==> config.mk <==
export PLATFORM = ihp-sg13g2
export DESIGN_NAME = icache_refill_flat
export DESIGN_NICKNAME = d
export VERILOG_FILES = /design/src/rtl/icache_refill_if.sv /design/src/rtl/icache_refill.sv /design/src/flat_wrapper.sv
export SDC_FILE = /design/constraint.sdc
export NUM_CORES = 1
export LEC_CHECK = 0
export BUFFER_PORTS_ARGS = -buffer_cell sg13g2_buf_2
export CAP_MARGIN = 20
export CORE_MARGIN = 30
export CORE_UTILIZATION = 50
export CTS_BUF_LIST = sg13g2_buf_8
export DETAILED_ROUTE_END_ITERATION = 12
export HOLD_SLACK_MARGIN = 0.03
export PLACE_DENSITY = 0.91
export SYNTH_ARGS = -nofsm -noshare
export SYNTH_HDL_FRONTEND = slang
export SYNTH_SLANG_ARGS = --single-unit
==> constraint.sdc <==
create_clock -name clk_i -period 1.3 [get_ports clk_i]
set_input_delay 0.065 -clock clk_i [delete_from_list [all_inputs] [get_ports clk_i]]
set_output_delay 0.065 -clock clk_i [all_outputs]
set_load 0.1 [all_outputs]
==> src/rtl/icache_refill_if.sv <==
// icache_refill_if: cache-side refill request/fill port plus the 16-bit Wishbone imem master port.
interface icache_refill_if #(parameter int IDX_W = 3);
  logic             miss_i;
  logic [31:0]      miss_adr_i;
  logic             abort_i;
  logic             busy_o;
  logic             fill_we_o;
  logic [IDX_W-1:0] fill_idx_o;
  logic [15:0]      fill_dat_o;
  logic             crit_o;
  logic             done_o;
  logic             err_o;
  logic [31:0]      wb_adr_o;
  logic [1:0]       wb_sel_o;
  logic             wb_cyc_o;
  logic             wb_stb_o;
  logic [15:0]      wb_dat_i;
  logic             wb_ack_i;
  logic             wb_err_i;
  modport master (
    input  miss_i, miss_adr_i, abort_i, wb_dat_i, wb_ack_i, wb_err_i,
    output busy_o, fill_we_o, fill_idx_o, fill_dat_o, crit_o, done_o, err_o,
           wb_adr_o, wb_sel_o, wb_cyc_o, wb_stb_o
  );
  modport slave (
    output miss_i, miss_adr_i, abort_i, wb_dat_i, wb_ack_i, wb_err_i,
    input  busy_o, fill_we_o, fill_idx_o, fill_dat_o, crit_o, done_o, err_o,
           wb_adr_o, wb_sel_o, wb_cyc_o, wb_stb_o
  );
endinterface

==> src/rtl/icache_refill.sv <==
// icache_refill: critical-word-first line fill over classic Wishbone single reads, one halfword per beat.
module icache_refill #(
  parameter int LINE_HW = 8,
  parameter int IDX_W   = 3
) (
  input logic              clk_i,
  input logic              rst_i,
  icache_refill_if.master  bus
);
  typedef enum logic {IDLE, BUS} state_t;
  localparam logic [IDX_W:0] LAST = (IDX_W+1)'(LINE_HW-1);
  state_t           r_state, w_next;
  logic [31:0]      r_base;
  logic [IDX_W-1:0] r_start;
  logic [IDX_W:0]   r_k;
  logic             r_abort, r_done, r_err;
  logic             w_bus, w_ack, w_err, w_last, w_start, w_done_nx;
  logic [IDX_W-1:0] w_idx;
  logic             w_unused;
  assign w_unused  = bus.miss_adr_i[0];
  assign w_bus     = r_state == BUS;
  assign w_err     = w_bus & bus.wb_err_i;
  assign w_ack     = w_bus & bus.wb_ack_i & ~bus.wb_err_i;
  assign w_last    = r_k == LAST;
  assign w_start   = (r_state == IDLE) & bus.miss_i & ~bus.abort_i;
  assign w_done_nx = w_ack & w_last & ~r_abort;
  assign w_idx     = r_start + r_k[IDX_W-1:0];
  always_comb begin
    w_next = r_state;
    if (w_start) w_next = BUS;
    if (w_err | (w_ack & (r_abort | w_last))) w_next = IDLE;
  end
  always_ff @(posedge clk_i or negedge rst_i) begin
    if (!rst_i) begin
      r_state <= IDLE;
      r_base  <= '0;
      r_start <= '0;
      r_k     <= '0;
      r_abort <= 1'b0;
      r_done  <= 1'b0;
      r_err   <= 1'b0;
    end else begin
      r_state <= w_next;
      r_done  <= w_done_nx;
      r_err   <= w_err;
      // flag survives until the outstanding beat retires, then clears with the return to IDLE
      r_abort <= (w_next == IDLE) ? 1'b0 : (r_abort | (w_bus & bus.abort_i));
      if (w_start) begin
        r_base  <= {bus.miss_adr_i[31:IDX_W+1], {(IDX_W+1){1'b0}}};
        r_start <= bus.miss_adr_i[IDX_W:1];
        r_k     <= '0;
      end else if (w_ack) begin
        r_k <= r_k + 1'b1;
      end
    end
  end
  assign bus.busy_o     = w_bus;
  assign bus.wb_cyc_o   = w_bus;
  assign bus.wb_stb_o   = w_bus;
  assign bus.wb_sel_o   = 2'b11;
  assign bus.wb_adr_o   = r_base + 32'({w_idx, 1'b0});
  assign bus.fill_we_o  = w_ack & ~r_abort;
  assign bus.fill_idx_o = w_idx;
  assign bus.fill_dat_o = bus.wb_dat_i;
  assign bus.crit_o     = r_k == '0;
  assign bus.done_o     = r_done;
  assign bus.err_o      = r_err;
endmodule

==> src/flat_wrapper.sv <==
// flat-port wrapper written by rule: the top's interface ports become plain ports
module icache_refill_flat 
#(
  parameter int LINE_HW = 8,
  parameter int IDX_W   = 3
)
  (clk_i, rst_i, bus_miss_i, bus_miss_adr_i, bus_abort_i, bus_wb_dat_i, bus_wb_ack_i, bus_wb_err_i, bus_busy_o, bus_fill_we_o, bus_fill_idx_o, bus_fill_dat_o, bus_crit_o, bus_done_o, bus_err_o, bus_wb_adr_o, bus_wb_sel_o, bus_wb_cyc_o, bus_wb_stb_o);
  icache_refill_if #(.IDX_W(IDX_W)) bus_i ();
  input logic clk_i;
  input logic rst_i;
  input wire logic [$bits(bus_i.miss_i)-1:0] bus_miss_i;
  input wire logic [$bits(bus_i.miss_adr_i)-1:0] bus_miss_adr_i;
  input wire logic [$bits(bus_i.abort_i)-1:0] bus_abort_i;
  input wire logic [$bits(bus_i.wb_dat_i)-1:0] bus_wb_dat_i;
  input wire logic [$bits(bus_i.wb_ack_i)-1:0] bus_wb_ack_i;
  input wire logic [$bits(bus_i.wb_err_i)-1:0] bus_wb_err_i;
  output wire logic [$bits(bus_i.busy_o)-1:0] bus_busy_o;
  output wire logic [$bits(bus_i.fill_we_o)-1:0] bus_fill_we_o;
  output wire logic [$bits(bus_i.fill_idx_o)-1:0] bus_fill_idx_o;
  output wire logic [$bits(bus_i.fill_dat_o)-1:0] bus_fill_dat_o;
  output wire logic [$bits(bus_i.crit_o)-1:0] bus_crit_o;
  output wire logic [$bits(bus_i.done_o)-1:0] bus_done_o;
  output wire logic [$bits(bus_i.err_o)-1:0] bus_err_o;
  output wire logic [$bits(bus_i.wb_adr_o)-1:0] bus_wb_adr_o;
  output wire logic [$bits(bus_i.wb_sel_o)-1:0] bus_wb_sel_o;
  output wire logic [$bits(bus_i.wb_cyc_o)-1:0] bus_wb_cyc_o;
  output wire logic [$bits(bus_i.wb_stb_o)-1:0] bus_wb_stb_o;
  assign bus_i.miss_i = bus_miss_i;
  assign bus_i.miss_adr_i = bus_miss_adr_i;
  assign bus_i.abort_i = bus_abort_i;
  assign bus_i.wb_dat_i = bus_wb_dat_i;
  assign bus_i.wb_ack_i = bus_wb_ack_i;
  assign bus_i.wb_err_i = bus_wb_err_i;
  assign bus_busy_o = bus_i.busy_o;
  assign bus_fill_we_o = bus_i.fill_we_o;
  assign bus_fill_idx_o = bus_i.fill_idx_o;
  assign bus_fill_dat_o = bus_i.fill_dat_o;
  assign bus_crit_o = bus_i.crit_o;
  assign bus_done_o = bus_i.done_o;
  assign bus_err_o = bus_i.err_o;
  assign bus_wb_adr_o = bus_i.wb_adr_o;
  assign bus_wb_sel_o = bus_i.wb_sel_o;
  assign bus_wb_cyc_o = bus_i.wb_cyc_o;
  assign bus_wb_stb_o = bus_i.wb_stb_o;
  icache_refill #(.LINE_HW(LINE_HW), .IDX_W(IDX_W)) u_core (.clk_i(clk_i), .rst_i(rst_i), .bus(bus_i));
endmodule
# Word-level counts from Yosys, hierarchy flattened
# Cells that the tools add are included.
# word_totals
register_bits	39
rom_bits	0
memories	0
latchBits	0
output_inout_bits	60
elab_cells	35
in_bits	54
ram_bits	0
# classes
n_shift	0
n_eq_ne	1
n_reduce_logical	2
div_mod_pow	0
addsub	3
n_lt_le_gt_ge	0
n_mul	0
mux	5
n_bitwise	17
# op_table
cell	n
32-bit by 4-bit adder with 32-bit output	1
1-bit bitwise AND	10
4-bit 2-to-1 mux	2
4-bit by 1-bit adder with 4-bit output, second input constant	1
4-bit by 3-bit equality test with 1-bit output, second input constant	1
4-bit zero test	1
1-bit inverter	4
3-bit adder	1
1-bit 2-to-1 mux	3
1-bit OR	3
2-bit nonzero test	1

# Depth between registers and ports, before layout
# depth
depth_word	6
depth_mapped	5
mapped_depth_nobuf	3

# Worst setup path before layout
# No wires, ideal clock.
# synth_timing
path_kind	reg-to-output
from	register u_core.r_k[1]
to	output bus_wb_adr_o[3]
required_time_ns	1.235
stages_incl_launch_ff	6
path_slack_ns	-0.298
n_path_buf	2
arrival_time_ns	1.533
path_cell_list	dfrbpq_1 -> buf_2 -> nand2_1 -> a21oi_1 -> xnor2_1 -> buf_1
# synth_between
elab_chain_len	2
# synth_rtl
item	line_no	rtl
start, declared	icache_refill.sv:15	logic [IDX_W:0] r_k;
start signal, assigned	icache_refill.sv:53	r_k <= r_k + 1'b1;
3-bit adder	icache_refill.sv:27	assign w_idx = r_start + r_k[IDX_W-1:0];
named net bus_fill_idx_o[2]	flat_wrapper.sv:19	output wire logic [$bits(bus_i.fill_idx_o)-1:0] bus_fill_idx_o;
32-bit by 4-bit adder with 32-bit output	icache_refill.sv:61	assign bus.wb_adr_o = r_base + 32'({w_idx, 1'b0});
end, declared	flat_wrapper.sv:24	output wire logic [$bits(bus_i.wb_adr_o)-1:0] bus_wb_adr_o;
# The timed path passes the listed nets, and every way through them passes these cells.

# Final worst setup path
# layout_timing
from	register u_core.r_state, in the netlist u_core.bus.busy_o
to	output bus_fill_we_o
# layout_between
elab_chain_len	3
# layout_rtl
item	line_no	rtl
start, declared	icache_refill.sv:12	state_t r_state, w_next;
start signal, assigned	icache_refill.sv:43	r_state <= w_next;
1-bit bitwise AND (2 in series)	icache_refill.sv:23	assign w_ack = w_bus & bus.wb_ack_i & ~bus.wb_err_i;
1-bit bitwise AND	icache_refill.sv:62	assign bus.fill_we_o = w_ack & ~r_abort;
end, declared	flat_wrapper.sv:18	output wire logic [$bits(bus_i.fill_we_o)-1:0] bus_fill_we_o;
# No other way between the ends.

==> qor.yml <==
run_status:
  status: "completed"
die:
  coreArea_mm2: 0.00629
  n_tap_cell: 0
  rows: 21
  io_pins: 114
  die_area_mm2: 0.0195
  die_w_um: 140
  dieHeight_um: 140
  start_util: 0.506
placement:
  port_buffers: 77
  gp_congestion: 0.540
  placed_cell_area_mm2: 0.00371
  dpl.hpwl_mm: 6.17
worst_hold_path:
  whs_endpoint: "u_core.bus.err_o"
  hold_depth: 2
  hold_class: "primary input to register"
  hold_start: "bus_wb_err_i"
drt:
  viasPerCell: 5.43
  antenna_left: 0
  wl_per_cell_um: 33.5
  routed-via-count: 1157
  wirelength_mm: 7.14
  drc: 0
  drtIter0Drc: 60
  drtPass1Iterations: 4
power:
  p_switching_mw: 2.04
  seq_power_share: 0.427
  peakVddDrop_mv: 7.76
  swShare: 0.408
  pwr-share-comb: 0.413
  p_int_mw: 2.95
  power_density_mw_per_mm2: 1270
  pwr-share-clk: 0.160
  power.leakage_nw: 177
flow_run:
  maxCapViolations: 0
sta:
  setup_viol: 0
  tightest_slew_ns: 0.281
  fmax_mhz: 936
  finalClockSkew_ns: 0.00151
  slew_headroom: 0.888
  fin_crit_sh: 0.822
  drv_fanout: 0
  tns_ns: 0
  rsz0062_at_grt: "false"
  layout_min_cycle_time_ns: 1.07
  slew_viol_final: 0
  finalHoldViolCount: 0
logic_synthesis:
  synth_most_common_cell: "dfrbpq_1"
  ys_warn_count: 1
  ys_ff_latch: 39
  yosys.area.top_type: "dfrbpq_1"
  synth_seq_area_share: 0.601
  synth_top_cell_area_share: 0.601
  syn_area_mm2: 0.00318
  syn_area_per_cell_um2: 22.2
  synth_cells: 143
  synth_area_leaders: "dfrbpq_1, mux2_1, buf_1"
  synth_top_flop_cell: "dfrbpq_1"
  synthTopCellsByCount: "dfrbpq_1, mux2_1, buf_1"
  ys_types: 25
final_layout:
  final_nets: 268
  post-route-util: 0.625
  nFillCells: 310
  drive_gt1_frac: 0.437
  area_delta_synth_final_pct: 23.7
  design_area_mm2: 0.00393
  insertedDiodeCount: 0
clock_network:
  cts_hold_buf: 0
  cts.reportedPaths.clkPinSlew_ns: 0.03
  ctsResizeCount: 0
  clk_latency_ns: 0.16
  cts_sinks: 39
  cts_tree: "done"
  cts_setup_buffers: 0
  clock_path_buffers: 2
  cts_buffers: 9
  cts-root-buf: "buf_8"
  htree_levels: 3
worst_setup_path:
  reg2reg_from: "u_core.bus.busy_o"
  timing.reg2reg.setup_slack_ns: 0.30
  worstPathMaxFanout: 8
  crit_path_end_kind: "output port"
  arrival_ns: 1.00
  rr_worst_depth: 5
  path_class: "register to output port"
  r2r_end: "u_core.r_base[16]"
  startpoint_type: "register"
  required_ns: 1.24
grt:
  grt_max_degree: 9
  first_global_vias: 1227
  grt.total_usage: 0.0492
  overflow: 0
  antenna_found_initial: 0
  grt_pass1_wl_mm: 10.1
-- logic make-up (layout without fill, tap and decap cells) --
| family | count (synthesis) | in the layout | synth area share |
|---|---|---|---|
| other cells | 2 | 3 | 0.00457 |
| simple gates | 20 | 20 | 0.0594 |
| mux | 31 | 31 | 0.177 |
| xor+xnor | 6 | 6 | 0.0274 |
| buf+inv | 32 | 101 | 0.0925 |
| flops | 39 | 39 | 0.601 |
| compound gates | 13 | 13 | 0.0382 |
-- layer usage --
metal / track usage / wire, um
Metal2: 0.137 / 4380
Metal3: 0.0641 / 2620
Metal4: 0.00468 / 134
Metal5: 0 / 0
-- per-stage QoR --
step	setup WS [ns]	instances	hold WS [ns]	total power, mW
after floorplan	-0.213	144	0.156	4.01
after global placement	0.335	203	0.130	4.21
after detailed placement	0.281	203	0.130	4.24
after CTS	0.218	213	0.0669	5.05
after global routing	0.159	213	0.0737	5.15
final	0.231	213	0.0776	4.99
-- worst max-delay path: stages, from the launching register on --
cell,delay [ns]
dfrbpq_1,0.24
nand3b_1,0.29
nor2_2,0.09
buf_2,0.23
-- power groups by stage --
stage	sequential, mW	combinational [mW]	clock, mW
global placement	2.13	2.07	0
CTS	2.14	2.09	0.815
floorplan	2.97	1.04	0
finish	2.13	2.06	0.798
global route	2.16	2.14	0.854
detailed placement	2.15	2.09	0
-- state kept, by name, indices dropped and copies added (netlist names) --
| register | flops |
|---|---|
| u_core.r_start | 3 |
| u_core.r_base | 28 |
| u_core.bus.busy_o | 1 |
| u_core.bus.done_o | 1 |
| u_core.r_abort | 1 |
| u_core.bus.err_o | 1 |
| u_core.r_k | 4 |
-- worst max path at each step --
stage	slack, ns	to	depth (start not counted)	startpoint
after floorplan	-0.21	bus_wb_adr_o[3]	4	u_core.r_k[0]
after global placement	0.34	u_core.r_base[4]	5	u_core.bus.busy_o
after detailed placement	0.28	u_core.r_base[12]	4	u_core.bus.busy_o
after CTS	0.22	bus_fill_we_o	3	u_core.bus.busy_o
after global routing	0.16	bus_fill_we_o	3	u_core.bus.busy_o
final	0.23	bus_fill_we_o	3	u_core.bus.busy_o
-- cell type report --
cell class,instances,area (um^2),area share
inverters,2,10.9,0.00277
tie cells,3,21.8,0.00554
clock inverters,1,5.44,0.00138
clock buffers,9,212,0.0540
repair buffers,89,797,0.203
flip-flops and latches,39,1910,0.486
multi-input cells,70,974,0.248
-- placed cells by master (no fill, tap or decap) --
| cell | Yosys | layout |
|---|---|---|
| buf_8 | 1 | 9 |
| tiehi | 1 | 2 |
| buf_2 | 2 | 79 |
| buf_4 | 1 | 1 |
| and2_1 | 2 | 2 |
| dfrbpq_1 | 39 | 39 |
| or3_1 | 3 | 3 |
| nor4_2 | 0 | 1 |
| xor2_1 | 2 | 2 |
| nor2_1 | 5 | 4 |
| mux2_1 | 31 | 31 |
| nand2_2 | 1 | 1 |
| o21ai_1 | 4 | 4 |
| a22oi_1 | 2 | 2 |
| nand2b_1 | 1 | 1 |
| nand3b_1 | 1 | 1 |
| tielo | 1 | 1 |
| nand3_1 | 1 | 1 |
| nor4_1 | 2 | 1 |
| buf_1 | 25 | 9 |
| inv_1 | 2 | 3 |
| a21oi_1 | 7 | 7 |
| nor2_2 | 1 | 2 |
| xnor2_1 | 4 | 4 |
| nand2_1 | 3 | 3 |
No activity file was read; power rests on OpenSTA's default activity.
